--- config.mk ---
export PLATFORM = ihp-sg13g2
export DESIGN_NAME = stpw_ctrl_unit
export DESIGN_NICKNAME = d
export VERILOG_FILES = /design/src/rtl/stpw_ctrl_unit.sv
export SDC_FILE = /design/constraint.sdc
export NUM_CORES = 1
export LEC_CHECK = 0
export ABC_CLOCK_PERIOD_IN_PS = 1300
export BUFFER_PORTS_ARGS = -buffer_cell sg13g2_buf_2
export CAP_MARGIN = 10
export CORE_AREA = 30 30 107 110
export DETAILED_ROUTE_END_ITERATION = 12
export DIE_AREA = 0 0 137 140
export GPL_TIMING_DRIVEN = 0
export MAX_ROUTING_LAYER = Metal4
export PLACE_DENSITY = 0.79
export SLEW_MARGIN = 20
export SYNTH_ARGS = -nofsm -noshare
export SYNTH_HDL_FRONTEND = slang
export SYNTH_SLANG_ARGS = --single-unit
--- constraint.sdc ---
create_clock -name clk -period 1.3 [get_ports clk]
set_clock_uncertainty 0.15 [all_clocks]
set_input_delay 0.26 -clock clk [delete_from_list [all_inputs] [get_ports clk]]
set_output_delay 0.26 -clock clk [all_outputs]
set_load 0.01 [all_outputs]
--- src/rtl/stpw_ctrl_unit.sv ---
// Stopwatch control unit: merges button pulses and UART commands into one
// event per cycle, runs the STOP/RUN/CLEAR FSM and holds the lap freeze-frame.
module stpw_ctrl_unit #(
  parameter logic [7:0] CMD_RUN = 8'h52,
  parameter logic [7:0] CMD_CLR = 8'h43,
  parameter logic [7:0] CMD_LAP = 8'h4C
) (
  input  logic       clk,
  input  logic       rst,
  input  logic       i_btn_run,
  input  logic       i_btn_clr,
  input  logic       i_btn_lap,
  input  logic [7:0] i_rx_data,
  input  logic       i_rx_valid,
  input  logic [6:0] i_msec,
  input  logic [5:0] i_sec,
  input  logic [5:0] i_min,
  input  logic [4:0] i_hour,
  output logic       o_run,
  output logic       o_clr,
  output logic [1:0] o_state,
  output logic       o_lap_hold,
  output logic [6:0] o_msec,
  output logic [5:0] o_sec,
  output logic [5:0] o_min,
  output logic [4:0] o_hour,
  output logic       o_cmd_drop
);

  typedef enum logic [1:0] {
    ST_STOP    = 2'b00,
    ST_RUN     = 2'b01,
    ST_CLEAR   = 2'b10,
    ST_ILLEGAL = 2'b11
  } state_t;

  // EV_NONE doubles as the "pending register empty" marker.
  typedef enum logic [1:0] {
    EV_NONE = 2'b00,
    EV_RUN  = 2'b01,
    EV_CLR  = 2'b10,
    EV_LAP  = 2'b11
  } event_t;

  state_t     state, state_nx;
  event_t     rx_cmd, pend_cmd, ev;
  logic       btn_any, pend_take;
  logic       lap_hold, hold_nx, capture;
  logic [6:0] lap_msec;
  logic [5:0] lap_sec, lap_min;
  logic [4:0] lap_hour;

  // Case-insensitive decode: OR-ing 8'h20 maps an uppercase letter to lowercase.
  always_comb begin
    rx_cmd = EV_NONE;
    if (i_rx_valid) begin
      if ((i_rx_data == CMD_RUN) || (i_rx_data == (CMD_RUN | 8'h20)))      rx_cmd = EV_RUN;
      else if ((i_rx_data == CMD_CLR) || (i_rx_data == (CMD_CLR | 8'h20))) rx_cmd = EV_CLR;
      else if ((i_rx_data == CMD_LAP) || (i_rx_data == (CMD_LAP | 8'h20))) rx_cmd = EV_LAP;
    end
  end

  assign btn_any   = i_btn_run | i_btn_clr | i_btn_lap;
  assign pend_take = (pend_cmd != EV_NONE) && !btn_any;

  always_comb begin
    if (i_btn_run)      ev = EV_RUN;
    else if (i_btn_clr) ev = EV_CLR;
    else if (i_btn_lap) ev = EV_LAP;
    else if (pend_take) ev = pend_cmd;
    else                ev = EV_NONE;
  end

  // NOTE: state registers use non-blocking assignments so every flop samples
  // pre-edge values regardless of the order the simulator evaluates blocks.
  always_ff @(posedge clk or negedge rst) begin
    if (!rst) begin
      pend_cmd   <= EV_NONE;
      o_cmd_drop <= 1'b0;
    end else begin
      o_cmd_drop <= (rx_cmd != EV_NONE) && (pend_cmd != EV_NONE) && !pend_take;
      if (rx_cmd != EV_NONE) pend_cmd <= rx_cmd;
      else if (pend_take)    pend_cmd <= EV_NONE;
    end
  end

  // NOTE: every output of this block gets a default first, so no path leaves
  // a variable unassigned and no latch is inferred.
  always_comb begin
    state_nx = state;
    hold_nx  = lap_hold;
    capture  = 1'b0;
    case (state)
      ST_STOP: begin
        case (ev)
          EV_RUN:  state_nx = ST_RUN;
          EV_CLR: begin
            state_nx = ST_CLEAR;
            hold_nx  = 1'b0;
          end
          EV_LAP:  hold_nx = 1'b0;
          default: ;
        endcase
      end
      ST_RUN: begin
        case (ev)
          EV_RUN: state_nx = ST_STOP;
          EV_LAP: begin
            hold_nx = !lap_hold;
            capture = !lap_hold;
          end
          default: ;
        endcase
      end
      ST_CLEAR: state_nx = ST_STOP;
      default:  state_nx = ST_STOP;
    endcase
  end

  always_ff @(posedge clk or negedge rst) begin
    if (!rst) begin
      state    <= ST_STOP;
      lap_hold <= 1'b0;
    end else begin
      state    <= state_nx;
      lap_hold <= hold_nx;
    end
  end

  // Lap registers survive CLEAR; only reset wipes them.
  always_ff @(posedge clk or negedge rst) begin
    if (!rst) begin
      lap_msec <= '0;
      lap_sec  <= '0;
      lap_min  <= '0;
      lap_hour <= '0;
    end else if (capture) begin
      lap_msec <= i_msec;
      lap_sec  <= i_sec;
      lap_min  <= i_min;
      lap_hour <= i_hour;
    end
  end

  assign o_state    = state;
  assign o_run      = (state == ST_RUN);
  assign o_clr      = (state == ST_CLEAR);
  assign o_lap_hold = lap_hold;
  assign o_msec     = lap_hold ? lap_msec : i_msec;
  assign o_sec      = lap_hold ? lap_sec  : i_sec;
  assign o_min      = lap_hold ? lap_min  : i_min;
  assign o_hour     = lap_hold ? lap_hour : i_hour;

endmodule
--- ihp-sg13g2_excerpts/config.mk ---
# Excerpt of ihp-sg13g2/config.mk
# The design's config.mk overrides what is set with ?=.
export DONT_USE_CELLS += \
sg13g2_lgcp_1 \
sg13g2_sighold \
sg13g2_slgcp_1 \
sg13g2_dfrbp_2
export MIN_ROUTING_LAYER    ?= Metal2
export MAX_ROUTING_LAYER    ?= Metal5
--- ihp-sg13g2_excerpts/tech.lef ---
# Excerpt of ihp-sg13g2/lef/sg13g2_tech.lef
LAYER Metal1
  TYPE ROUTING ;
  DIRECTION HORIZONTAL ;
  PITCH 0.42 ;
  WIDTH 0.16 ;
END Metal1
LAYER Metal2
  TYPE ROUTING ;
  DIRECTION VERTICAL ;
  PITCH 0.48 ;
  WIDTH 0.20 ;
END Metal2
LAYER Metal3
  TYPE ROUTING ;
  DIRECTION HORIZONTAL ;
  PITCH 0.42 ;
  WIDTH 0.20 ;
END Metal3
LAYER Metal4
  TYPE ROUTING ;
  DIRECTION VERTICAL ;
  PITCH 0.48 ;
  WIDTH 0.20 ;
END Metal4
LAYER Metal5
  TYPE ROUTING ;
  DIRECTION HORIZONTAL ;
  PITCH 0.42 ;
  WIDTH 0.20 ;
END Metal5
# Excerpt of ihp-sg13g2/lef/sg13g2_stdcell.lef
SITE CoreSite
  CLASS CORE ;
  SIZE 0.48 BY 3.78 ;
END CoreSite
--- ihp-sg13g2_excerpts/setRC.tcl ---
# Excerpt of ihp-sg13g2/setRC.tcl
# Resistance in kohm and capacitance in pF, per um of wire. Final timing uses extracted values instead.
set_layer_rc -layer Metal2 -resistance 2.53519E-03 -capacitance 1.69121E-04
set_layer_rc -layer Metal3 -resistance 1.54329E-03 -capacitance 1.82832E-04
set_layer_rc -layer Metal4 -resistance 6.31424E-04 -capacitance 1.66454E-04
set_layer_rc -layer Metal5 -resistance 6.84051E-04 -capacitance 8.57431E-05
set_wire_rc -signal -resistance 2.07259E-03 -capacitance 1.73072E-04
set_wire_rc -clock -resistance 2.48603E-03 -capacitance 1.44812E-04
--- ihp-sg13g2_excerpts/cells.lib ---
/* Excerpt of the cell library that the flow read, with its values unchanged. Cells: for some kinds
   of gate, the type with the most instances after synthesis (run 1). It also covers part of the
   worst setup path after layout (run 1). Delay tables are given for some arcs of that path, cut to
   the rows and columns near its slews and loads. Where several tables fit an arc's edges, the
   slowest sets its delay; tables that set no delay on this path are left out. Other cells,
   attributes and tables are omitted. */
/* ihp-sg13g2/lib/sg13g2_stdcell_typ_1p20V_25C.lib */
library (sg13g2_stdcell_typ_1p20V_25C) {
  delay_model : table_lookup;
  capacitive_load_unit (1,pf);
  leakage_power_unit : "1pW";
  time_unit : "1ns";
  voltage_unit : "1V";
  nom_temperature : 25;
  nom_voltage : 1.2;
  operating_conditions (sg13g2_stdcell_typ_1p20V_25C) {
    process : 1;
    temperature : 25;
    voltage : 1.2;
  }
  lu_table_template (TIMING_DELAY_7x7ds1) {
    variable_1 : input_net_transition;
    variable_2 : total_output_net_capacitance;
  }
  cell (sg13g2_buf_2) {
    area : 9.072;
    pin (X) {
      direction : "output";
      function : "A";
      timing () {
        related_pin : "A";
        timing_sense : positive_unate;
        timing_type : combinational;
        cell_fall (TIMING_DELAY_7x7ds1) {
          index_1 ("0.0186, 0.0966, 0.174");
          index_2 ("0.001, 0.0468");
          values ( \
            "0.0610477, 0.122568", \
            "0.0973287, 0.160149", \
            "0.121182, 0.185907" \
          );
        }
      }
    }
    pin (A) {
      direction : "input";
      capacitance : 0.00261926;
    }
  }
  cell (sg13g2_buf_8) {
    area : 23.5872;
    pin (X) {
      direction : "output";
      function : "A";
      timing () {
        related_pin : "A";
        timing_sense : positive_unate;
        timing_type : combinational;
        cell_rise (TIMING_DELAY_7x7ds1) {
          index_1 ("0.0186, 0.0966, 0.174");
          index_2 ("0.001, 0.1872, 0.312");
          values ( \
            "0.0558704, 0.128711, 0.172578", \
            "0.0936785, 0.167695, 0.211413", \
            "0.118276, 0.194256, 0.23788" \
          );
        }
      }
    }
    pin (A) {
      direction : "input";
      capacitance : 0.00856578;
    }
  }
  cell (sg13g2_dfrbpq_1) {
    area : 48.9888;
    cell_leakage_power : 510.516;
    pin (Q) {
      direction : "output";
      function : "IQ";
    }
    pin (CLK) {
      direction : "input";
      capacitance : 0.00276968;
    }
    pin (D) {
      direction : "input";
      capacitance : 0.00141962;
    }
    pin (RESET_B) {
      direction : "input";
      capacitance : 0.00508666;
    }
    ff (IQ,IQN) {
      clear : "RESET_B'";
      clocked_on : "CLK";
      next_state : "D";
    }
  }
  cell (sg13g2_dfrbpq_2) {
    area : 50.8032;
    pin (Q) {
      direction : "output";
      function : "IQ";
      timing () {
        related_pin : "CLK";
        timing_sense : non_unate;
        timing_type : rising_edge;
        cell_rise (TIMING_DELAY_7x7ds1) {
          index_1 ("0.0186, 0.0966");
          index_2 ("0.001, 0.0468");
          values ( \
            "0.167479, 0.239245", \
            "0.205028, 0.276785" \
          );
        }
      }
    }
    pin (CLK) {
      direction : "input";
      capacitance : 0.00277906;
    }
    pin (D) {
      direction : "input";
      capacitance : 0.00142328;
    }
    pin (RESET_B) {
      direction : "input";
      capacitance : 0.00513072;
    }
    ff (IQ,IQN) {
      clear : "RESET_B'";
      clocked_on : "CLK";
      next_state : "D";
    }
  }
  cell (sg13g2_mux2_1) {
    area : 18.144;
    cell_leakage_power : 246.339;
    pin (X) {
      direction : "output";
      function : "(!S*A0)+(S*A1)";
      timing () {
        related_pin : "S";
        timing_sense : negative_unate;
        timing_type : combinational;
        when : "(A0 * !A1)";
        cell_fall (TIMING_DELAY_7x7ds1) {
          index_1 ("0.0186, 0.0966");
          index_2 ("0.001, 0.0234, 0.039");
          values ( \
            "0.138607, 0.204684, 0.240811", \
            "0.171992, 0.237997, 0.274246" \
          );
        }
      }
    }
    pin (A0) {
      direction : "input";
      capacitance : 0.00278055;
    }
    pin (A1) {
      direction : "input";
      capacitance : 0.00288461;
    }
    pin (S) {
      direction : "input";
      capacitance : 0.00505031;
    }
  }
  cell (sg13g2_nor2b_1) {
    area : 9.072;
    cell_leakage_power : 130.258;
    pin (Y) {
      direction : "output";
      function : "!(A+!B_N)";
    }
    pin (A) {
      direction : "input";
      capacitance : 0.00292348;
    }
    pin (B_N) {
      direction : "input";
      capacitance : 0.00226593;
    }
  }
  cell (sg13g2_o21ai_1) {
    area : 9.072;
    cell_leakage_power : 126.64;
    pin (Y) {
      direction : "output";
      function : "!((A1+A2)*B1)";
    }
    pin (A1) {
      direction : "input";
      capacitance : 0.00337155;
    }
    pin (A2) {
      direction : "input";
      capacitance : 0.0033406;
    }
    pin (B1) {
      direction : "input";
      capacitance : 0.00320963;
    }
  }
  cell (sg13g2_or2_1) {
    area : 9.072;
    cell_leakage_power : 114.895;
    pin (X) {
      direction : "output";
      function : "(A+B)";
    }
    pin (A) {
      direction : "input";
      capacitance : 0.00246875;
    }
    pin (B) {
      direction : "input";
      capacitance : 0.00229712;
    }
  }
}
Word-level counts from Yosys, hierarchy flattened
Cells that the tools add are included.
{"block": "totals", "regBits": 30, "word_cells": 64}
{"block": "op_classes", "n_eq_ne": 15, "n_mux": 22, "n_bitwise": 2, "reduce_logical": 17}
{"operator": "== test 8 x 7 -> 1 bit, second input constant", "count": 6}
{"operator": "two-way mux 2 bit", "count": 11}
{"operator": "two-way mux 6 bit", "count": 2}
{"operator": "one-hot mux 2 bit (2 select lines)", "count": 2}
{"operator": "nonzero test 2 bit", "count": 4}
{"operator": "two-way mux 7 bit", "count": 1}
{"operator": "== test 2 bit, second input constant", "count": 3}
{"operator": "two-way mux 5 bit", "count": 1}
{"operator": "== test 2 x 1 -> 1 bit, second input constant", "count": 2}
{"operator": "two-way mux 1 bit", "count": 4}
{"operator": "inequality test 2 x 1 -> 1 bit, second input constant", "count": 2}
{"operator": "logical AND 1 bit", "count": 3}
{"operator": "zero test 1 bit", "count": 3}
{"operator": "logical OR 1 bit", "count": 3}
{"operator": "inequality test 3 x 2 -> 1 bit, second input constant", "count": 1}
{"operator": "AND reduction 3 bit", "count": 1}
{"operator": "zero test 2 bit", "count": 1}
{"operator": "inequality test 2 bit, second input constant", "count": 1}
{"operator": "OR 1 bit", "count": 2}
{"operator": "one-hot mux 1 bit (2 select lines)", "count": 1}
{"operator": "AND reduction 2 bit", "count": 1}
{"operator": "OR reduction 2 bit", "count": 1}

Logic depth before layout (Yosys ltp)
Gate-level depths: netlist (run 1).
{"block": "depth", "word_depth": 12, "ltp_mapped": 6, "ltp_nobuf": 4}

Worst setup path after synthesis (run 1)
No wires, ideal clock.
{"block": "synth_timing", "path_kind": "register to output", "startpoint": "register lap_hold (netlist: o_lap_hold)", "endpoint": "output port o_hour[0]", "t_arrival_ps": 787, "setup_slack_ps": 103, "stages_incl_launch_ff": 4, "path_cell_list": "dfrbpq_1 buf_1 buf_1 mux2_1"}
{"block": "synth_between", "elab_chain_len": 1}
{"item": "from (decl)", "line_no": "48", "rtl": "logic lap_hold, hold_nx, capture;"}
{"item": "from (signal assigned)", "line_no": "126", "rtl": "lap_hold <= hold_nx;"}
{"item": "two-way mux 5 bit", "line_no": "152", "rtl": "assign o_hour = lap_hold ? lap_hour : i_hour;"}
{"item": "to (decl)", "line_no": "26", "rtl": "output logic [4:0] o_hour,"}
Every way passes these cells.

Worst setup path in the final report (run 1)
{"block": "layout_timing", "startpoint": "register lap_hold (netlist: o_lap_hold)", "endpoint": "output port o_sec[4]"}
{"block": "layout_between", "elab_chain_len": 1}
{"item": "two-way mux 6 bit", "line_no": "150", "rtl": "assign o_sec = lap_hold ? lap_sec : i_sec;"}
{"item": "to (decl)", "line_no": "24", "rtl": "output logic [5:0] o_sec,"}
Every way passes these cells.

Cells and area after synthesis (run 1), for the excerpt's cell types
{"lib_cell": "mux2_1", "count": 48, "area_um2": 870.9}
{"lib_cell": "dfrbpq_1", "count": 30, "area_um2": 1469.7}
{"lib_cell": "nor2b_1", "count": 6, "area_um2": 54.4}
{"lib_cell": "o21ai_1", "count": 5, "area_um2": 45.4}
{"lib_cell": "or2_1", "count": 4, "area_um2": 36.3}
{"lib_cell": "buf_8", "count": 2, "area_um2": 47.2}
{"lib_cell": "types not in the excerpt (17)", "count": 29, "area_um2": 272.1}
{"lib_cell": "total", "count": 124, "area_um2": 2796.0}

Worst setup path after layout (run 1), arc by arc
With extracted wires. A load is pins plus wire; the timer also models wire resistance, so a delay can differ from the table's value at that load.
{"block": "layout_launch", "path_kind": "register to output", "launch_clock_arrival_ns": 0.2067}
{"lib_cell": "dfrbpq_2", "arc": "CLK->Q", "edge_in_out": "rise->rise", "wire_delay_in_ns": 0.0000, "in_slew_ns": 0.0362, "load_pF": 0.0293, "arc_delay_ns": 0.2202}
{"lib_cell": "buf_8", "arc": "A->X", "edge_in_out": "rise->rise", "wire_delay_in_ns": 0.0002, "in_slew_ns": 0.0705, "load_pF": 0.0130, "arc_delay_ns": 0.0857}
{"lib_cell": "buf_8", "arc": "A->X", "edge_in_out": "rise->rise", "wire_delay_in_ns": 0.0001, "in_slew_ns": 0.0224, "load_pF": 0.0608, "arc_delay_ns": 0.0806}
{"lib_cell": "mux2_1", "arc": "S->X", "edge_in_out": "rise->fall", "wire_delay_in_ns": 0.0010, "in_slew_ns": 0.0420, "load_pF": 0.0093, "arc_delay_ns": 0.1729}
{"lib_cell": "buf_2", "arc": "A->X", "edge_in_out": "fall->fall", "wire_delay_in_ns": 0.0002, "in_slew_ns": 0.0517, "load_pF": 0.0140, "arc_delay_ns": 0.0939}
{"block": "layout_path_end", "t_arrival_ns": 0.8618, "required_ns": 0.8900, "setup_slack_ns": 0.0282}

==> results of run 1 <==
## timing repair
item	CTS	global route
resized for setup	13	6
hold buffers	0	0
setup buffers	3	2
setup endpoints to repair	35	26
pin swaps	0	0
## power by group through the flow
stage	clock network (uW)	logic, uW	registers [uW]
2_1_floorplan	0	436	1880
3_3_place_gp	0	672	1900
3_5_place_dp	0	714	1920
4_1_cts	484	754	1910
5_1_grt	513	832	1940
6_report	468	779	1920
## through the flow
stage          cell area (um2)  setup TNS (ns)  power, uW  util, %
2_1_floorplan             2796               0       2318        -
3_3_place_gp              3395         -0.9070       2574    56.03
3_5_place_dp              3460          -5.960       2636    57.11
4_1_cts                   3669               0       3148    60.56
5_1_grt                   3741        -0.05573       3287    61.76
6_report                  3741               0       3163    61.76
## sequential cells by signal, indices dropped and copies added (netlist names)
| register | cells |
|---|---|
| o_state | 2 |
| lap_msec | 7 |
| pend_cmd | 2 |
| o_lap_hold | 1 |
| lap_min | 6 |
| lap_sec | 6 |
| o_cmd_drop | 1 |
| lap_hour | 5 |
## cell families after synthesis
kind of cell	Yosys count	synth area share, %
compound gates	10	3.438
mux	48	31.15
flops	30	52.56
buf+inv	7	3.180
simple gates	29	9.669
## area by class of cell
type	instances	area (um2)
clock buffer	9	130.6
fill	313	2317
timing repair buffer	80	772.9
buffer	5	108.9
inverter	1	5.443
clock inverter	2	10.89
multi-input combinational	87	1237
sequential	30	1475
## cell usage in the layout, fill, tap and decap left out, types with 3 or more instances in the layout
master,instances
buf_2,68
nor2_1,3
nor2b_1,6
dfrbpq_1,27
or2_1,4
mux2_1,48
o21ai_1,5
nor3_1,4
nand2_1,4
buf_4,12
a21oi_1,3
buf_8,5
buf_1,8
dfrbpq_2,3
inv_1,3
## per-layer routing
layer	track usage (%)	wire length (um)	vias up
Metal1	-	-	647
Metal2	12.44	4068	567
Metal3	7.256	2829	18
Metal4	0	89	0
Metal5	-	0	-
## final timing paths
kind / startpoint / to / slack [ns] / cells past startpoint
setup reg to reg: pend_cmd[1] / lap_sec[0] / 0.06 / 7
hold reg to reg: lap_min[0] / lap_min[0] / 0.17 / 1
max in group asynchronous: rst / lap_msec[4] / 0.49 / 3
setup / recovery: o_lap_hold / o_sec[4] / 0.03 / 4
min in group asynchronous: rst / lap_sec[4] / 0.20 / 2
hold / removal: i_min[4] / lap_min[4] / 0.10 / 2
## critical path, delay by kind of cell, from the launching register on
family	cells	cell delay [ns]
buffers and inverters	3	0.26
multiplexers	1	0.17
flip-flops	1	0.22
==> qor.txt, run 1 <==
area delta synth->final: 33.81%
fin crit period: 1.272 ns
ys flop type: dfrbpq_1
total track usage: 6.632%
nets: 252
CP dominant cell by count: buf_8
chip width: 137 um
H-tree depth: 3
Placeable Area: 6058 um2
number of synthesized register bits: 30
count leader, synth: mux2_1
final setup fails: 0
max incr delay on CP: 0.22 ns
top cell type by total area after synthesis: dfrbpq_1
VDD IR max: 4.155 mV
Root Buffer: buf_4
RePlAce Congestion: 0.7070
top post-synthesis cells by area: dfrbpq_1 (53%), mux2_1 (31%), nor2b_1 (1.9%)
status: completed
DRT Pass-1 Iters: 4
combinational share of power: 24.6%
switching share of power: 20.10%
final non-filler cell total: 214
Final Hold Viols: 0
CP cell instances: buf_8 > buf_8 > mux2_1 > buf_2
Synth Net Count: 162
Routed WL: 6987 um
Inst Count DP: 199
mapped cell area: 2796 um2
worst-skew pair later-pin latency: 0.21 ns
WHS: 0.1038 ns
critical path type: flip-flop to primary output
post-place setup slack: -0.2242 ns
vias in the first global route: 1311
worst-margin pin slew: 0.2343 ns
Worst path slowest cell: dfrbpq_2
antenna violations before repair: 0
Initial Util: 46.15%
Unique masters post-synth: 23
Int Pwr: 2527 uW
routed len/inst: 32.65 um
RSZ-0062 raised after global routing: yes
Critical Path AT: 0.86 ns
DIE AREA: 19180 um2
CTS Buf Count: 9
Max Cap Viol: 0
clock-pin slew on the worst setup and hold paths: 0.04 ns
# clock sinks: 30
n_diodes: 0
Detail Placement HPWL: 5839 um
Worst slew margin: 90.65%
Synth top cells by count: mux2_1 (48), dfrbpq_1 (30), nor2b_1 (6), o21ai_1 (5)
syn_area_per_cell: 22.55 um2
Cells after Synth: 124
first-pass GRT wire length: 9892 um
CTS tree: done
share of layout cells above drive strength 1: 42.52%
Port Buf Inserts: 66
crit-path max FO: 8
Max Root-Sink Buffers: 2
final max-slew violation count: 0
final setup margin: 0.02822 ns
WP data required: 0.89 ns
top cell type's share of synthesized area: 52.56%
Seq/Total Area, Yosys: 52.56%
leak pwr: 0.1714 uW
hold crit path type: primary input to flip-flop
Reg power frac: 60.6%
vias per cell: 5.757
largest net degree at the start of global routing: 9
Remaining Overflow, GRT: 0
final cycle utilization of the critical path: 97.83%
Clock Power Share: 14.8%
Boundary Pins: 68
CP Launch Type: flip-flop
Switch Pwr: 635.9 uW
vias post-DR: 1232
Site Rows: 21
Fmax: 786.3 MHz
pwr dens: 845.5 nW/um2
Initial DRC Count: 66
Die H: 140 um
pins over their fanout limit: 0
crit path capture type: primary output
ANT nets after route: 0
Synth Warn #: 1
DRC: 0
num tapcells: 0
Power figures use the tool's default switching activity.
==> run 2: changes to the inputs <==
Settings changed: ABC_AREA set to 1, CORE_AREA 30 30 107 110 to 30 30 94 128, DIE_AREA 0 0 137 140 to 0 0 124 158.
==> qor.txt, run 2 <==
Synth top cells by count: nand2_1 (62), o21ai_1 (51), inv_1 (31), dfrbpq_1 (30), nor2_1 (8)
top cell type's share of synthesized area: 50.59%
failing checks: negative setup slack
num tapcells: 0
antenna violations before repair: 0
combinational share of power: 35.8%
VDD IR max: 9.492 mV
Placeable Area: 5988 um2
CTS Buf Count: 9
Post-Layout Inst Area: 4231 um2
DIE AREA: 19590 um2
CP cell instances: buf_2 > buf_8 > buf_8 > nand2_1 > o21ai_1 > buf_2
post-place setup slack: -0.3707 ns
RePlAce Congestion: 0.6897
chip width: 124 um
total track usage: 7.996%
vias post-DR: 1850
Boundary Pins: 68
pwr dens: 890.0 nW/um2
Synth Net Count: 246
max incr delay on CP: 0.21 ns
CP Launch Type: flip-flop
H-tree depth: 3
# clock sinks: 30
Initial DRC Count: 127
largest net degree at the start of global routing: 9
worst-margin pin slew: 0.2334 ns
Worst slew margin: 90.69%
crit-path max FO: 8
Critical Path AT: 0.93 ns
Fmax: 743.5 MHz
commonest non-fill, non-tap cell in the layout: buf_2
final non-filler cell total: 316
RSZ-0062 raised after global routing: yes
top flop regs: lap_msec: 7 flops, lap_min: 6 flops, lap_sec: 6 flops
hold crit path type: primary input to flip-flop
clock-pin slew on the worst setup and hold paths: 0.04 ns
Reg power frac: 51.2%
Worst path slowest cell: dfrbpq_2
critical path type: flip-flop to primary output
Routed WL: 8923 um
Switch Pwr: 1020 uW
Remaining Overflow, GRT: 0
Seq/Total Area, Yosys: 50.59%
Fillers: 284
Detail Placement HPWL: 6197 um
Initial Util: 48.52%
Largest Register: lap_msec
Final Hold Viols: 0
Max Root-Sink Buffers: 2
mapped cell area: 2905 um2
Port Buf Inserts: 66
crit path capture type: primary output
switching share of power: 27.10%
DRT Pass-1 Iters: 4
WHS: 0.06859 ns
Max Cap Viol: 0
Post-CTS Hold Fix Bufs: 0
count leader, synth: nand2_1
Site Rows: 25
most frequent cells in the layout: buf_2 (76), nand2_1 (60), o21ai_1 (51)
syn_area_per_cell: 13.97 um2
vias per cell: 5.854
Inst Count DP: 289
Synth Warn #: 1
ANT nets after route: 0
top cell type by total area after synthesis: dfrbpq_1
final cycle utilization of the critical path: 103.5%
max reg flops: 7
first-pass GRT wire length: 11840 um
vias in the first global route: 1710
DRC: 0
share of layout cells above drive strength 1: 35.13%
cell area after placement: 3612 um2
WP data required: 0.89 ns
Root Buffer: buf_4
leak pwr: 0.1468 uW
ys flop type: dfrbpq_1
Clock Power Share: 12.9%
routed len/inst: 28.24 um
final setup fails: 4
final setup margin: -0.04498 ns
Die H: 158 um
n_diodes: 0
final max-slew violation count: 0
Cells after Synth: 208
Int Pwr: 2745 uW
status: finished with violations
Unique masters post-synth: 17
fin crit period: 1.345 ns
nets: 354
worst-skew pair later-pin latency: 0.22 ns
top post-synthesis cells by area: dfrbpq_1 (51%), o21ai_1 (16%), nand2_1 (15%)
pins over their fanout limit: 0
CTS tree: done
area delta synth->final: 45.66%
number of synthesized register bits: 30
power consumption: 3766 uW
[run 2: cell types whose count changed after synthesis, sizes merged, moves of 2 or more]
cell and change:
or2 -4, nor2b -5, buf +5, nand4 +2, mux2 -47, inv +32, nor2 +4, nand2 +58
o21ai +46
[run 2: per-layer routing]
metal	vias up	GRT usage, %	wire [um]
Metal3	99	8.025	3294
Metal2	851	15.76	5007
Metal1	900	-	-
Metal5	-	-	0
Metal4	0	0.1937	622
[run 2: kinds of logic after synthesis]
group                  after synthesis  share of synthesized area (%)
buffers and inverters               44                          11.18
muxes                                1                         0.6246
DFF                                 30                          50.59
and+or+nand+nor                     80                          21.05
AOI/OAI and AO/OA                   53                          16.55
[run 2: worst paths after layout]
check / start / to / slack [ns] / cells past startpoint
max in group asynchronous: rst / lap_hour[4] / 0.52 / 3
min: i_rx_valid / o_cmd_drop / 0.07 / 3
min in group asynchronous: rst / lap_sec[5] / 0.39 / 3
min reg2reg: lap_min[2] / lap_min[2] / 0.14 / 2
max: o_lap_hold / o_sec[4] / -0.04 / 6
max reg2reg: o_lap_hold / lap_sec[3] / 0 / 10
[run 2: area by class of cell]
cell class                 count  area [um2]  area share, %
timing repair buffer          97        1049          24.79
clock inverter                 2       10.89         0.2573
multi-input combinational    134        1129          26.67
clock buffer                   9       130.6          3.087
inverter                      33       185.1          4.374
buffer                        11       252.2          5.961
sequential                    30        1475          34.86
[run 2: what timing repair did]
item                                    4_1_cts  5_1_grt
setup buffers                                 8        9
pin swaps                                    17        8
endpoints found under the setup margin       36       43
endpoints found under the hold margin         0        0
resized for setup                            32       24
[run 2: metrics by stage]
step                      TNS [ns]  utilization [%]
final                     -0.06550            70.67
after global routing        -1.225            70.67
after CTS                  -0.7341            67.61
after detailed placement    -7.521            60.33
after global placement     -0.1069            58.52
after floorplan                  0                -
[run 2: worst max-delay path: cells and delay by family (launching register included)]
family	cells	cell delay [ns]
AOI/OAI and AO/OA	1	0.07
buffers and inverters	4	0.38
DFF	1	0.21
and+or+nand+nor	1	0.07
[run 2: power groups by stage]
stage	clock [uW]	sequential, uW	combinational [uW]
after floorplan	0	1900	495
after global placement	0	1910	870
after detailed placement	0	1920	930
after CTS	482	1920	1210
after global routing	527	1950	1450
final	487	1930	1350
==> run 3: changes to the inputs <==
==> constraint.sdc (replaced) <==
create_clock -name clk -period 1.3 [get_ports clk]
set_clock_uncertainty 0.15 [all_clocks]
set_input_delay 0.13 -clock clk [delete_from_list [all_inputs] [get_ports clk]]
set_output_delay 0.13 -clock clk [all_outputs]
set_load 0.01 [all_outputs]
==> qor.txt, run 3 (same netlist as run 2, synthesis figures left out) <==
status: completed
CTS Buf Count: 9
Final TNS setup: 0 ns
Worst path slowest cell: dfrbpq_2
Placeable Area: 5988 um2
# clock sinks: 30
reg2reg end: lap_msec[3]
Max Root-Sink Buffers: 2
min-delay src: i_btn_run
Remaining Overflow, GRT: 0
RePlAce Congestion: 0.6897
final cycle utilization of the critical path: 98.98%
Largest Register: lap_msec
R2R Setup Slk: 0.04 ns
vias per cell: 5.877
final setup margin: 0.01327 ns
vias post-DR: 1963
share of layout cells above drive strength 1: 30.84%
area delta synth->final: 52.78%
vias in the first global route: 1790
Inst Count DP: 289
pins over their fanout limit: 0
clock-pin slew on the worst setup and hold paths: 0.04 ns
top flop regs: lap_msec: 7 flops, lap_min: 6 flops, lap_sec: 6 flops
CTS tree: done
antenna violations before repair: 0
Root Buffer: buf_4
first-pass GRT wire length: 12250 um
final setup fails: 0
cell area after placement: 3612 um2
hold crit path type: primary input to flip-flop
Post-Layout Inst Area: 4438 um2
leak pwr: 0.1409 uW
critical path type: flip-flop to primary output
max reg flops: 7
n_diodes: 0
total track usage: 8.213%
Initial DRC Count: 173
Fillers: 243
CP cell instances: buf_8 > buf_8 > buf_8 > buf_8 > o21ai_1 > buf_2
H-tree depth: 3
ANT nets after route: 0
worst-margin pin slew: 0.2275 ns
RR Startpoint: pend_cmd[1]
DRC: 0
Max Cap Viol: 0
Final Hold Viols: 0
Fmax: 777.2 MHz
hold depth: 3
worst-skew pair later-pin latency: 0.22 ns
final non-filler cell total: 334
Initial Util: 48.52%
chip width: 124 um
max incr delay on CP: 0.21 ns
fin crit period: 1.287 ns
DIE AREA: 19590 um2
crit-path max FO: 8
Hold EP: o_state[0]
CP startpoint: o_lap_hold
VDD IR max: 6.020 mV
nets: 372
Port Buf Inserts: 66
power consumption: 3625 uW
commonest non-fill, non-tap cell in the layout: buf_2
Site Rows: 25
num tapcells: 0
WP data required: 1.02 ns
Worst slew margin: 90.93%
FF-to-FF path depth: 9
final max-slew violation count: 0
Critical Path AT: 1.01 ns
largest net degree at the start of global routing: 9
Routed WL: 9626 um
most frequent cells in the layout: buf_2 (75), nand2_1 (62), o21ai_1 (51)
CP dominant cell by count: buf_8
routed len/inst: 28.82 um
Detail Placement HPWL: 6197 um
Boundary Pins: 68
CP Launch Type: flip-flop
DRT Pass-1 Iters: 4
crit path capture type: primary output
post-place setup slack: -0.2603 ns
Die H: 158 um
pwr dens: 816.7 nW/um2
RSZ-0062 raised after global routing: yes
[run 3: changes by cell type in the layout (fill, tap and decap cells not counted), moves of 2 or more]
cell and change:
buf_4 -2, nand2_1 +2, buf_1 -2, dlygate4sd3_1 +26, buf_16 -4, nand2_2 -2
[run 3: per-layer routing]
metal   GRT usage [%]  wire length [um]
Metal4              0              1071
Metal3          8.025              3462
Metal2          16.68              5092
Metal5              -                 0
[run 3: how the worst max path moves through the flow]
stage / endpoint / slack, ns / cells after the start
after CTS: lap_msec[0] / 0.0007 / 8
after floorplan: lap_msec[0] / 0.20 / 6
after global routing: o_hour[0] / -0.04 / 5
after detailed placement: lap_msec[4] / -0.26 / 8
final: o_msec[1] / 0.01 / 6
after global placement: o_min[4] / 0.12 / 4
[run 3: metrics by stage]
| stage | hold slack (ns) | util (%) |
|---|---|---|
| floorplan | 0.06986 | - |
| global placement | 0.1274 | 58.52 |
| detailed placement | 0.1306 | 60.33 |
| CTS | 0.01455 | 71.73 |
| global route | 0.03293 | 74.12 |
| finish | 0.03132 | 74.12 |
[run 3: layout make-up]
class | instances | area, um2 | area share [%]
multi-input combinational | 134 | 1121 | 25.27
inverter | 33 | 183.3 | 4.129
clock buffer | 9 | 130.6 | 2.944
clock inverter | 2 | 10.89 | 0.2453
sequential | 30 | 1477 | 33.28
buffer | 11 | 190.5 | 4.293
timing repair buffer | 115 | 1325 | 29.84
[run 3: critical path, delay by kind of cell, from the launching register on]
kind,cells,cell delay [ns]
compound gates,1,0.12
flops,1,0.21
buf+inv,5,0.46
[run 3: power by group]
| group | total (uW) | internal (uW) | switching [uW] |
|---|---|---|---|
| Clock | 488 | 257 | 230 |
| Combinational | 1210 | 588 | 619 |
| Sequential | 1930 | 1790 | 144 |
[run 3: what timing repair did]
| action | 4_1_cts | 5_1_grt |
|---|---|---|
| endpoints found under the setup margin | 33 | 38 |
| gates resized for setup | 21 | 14 |
| endpoints found under the hold margin | 28 | 0 |
| pin swaps | 1 | 6 |
| setup buffers | 3 | 5 |
| hold buffers | 26 | 0 |
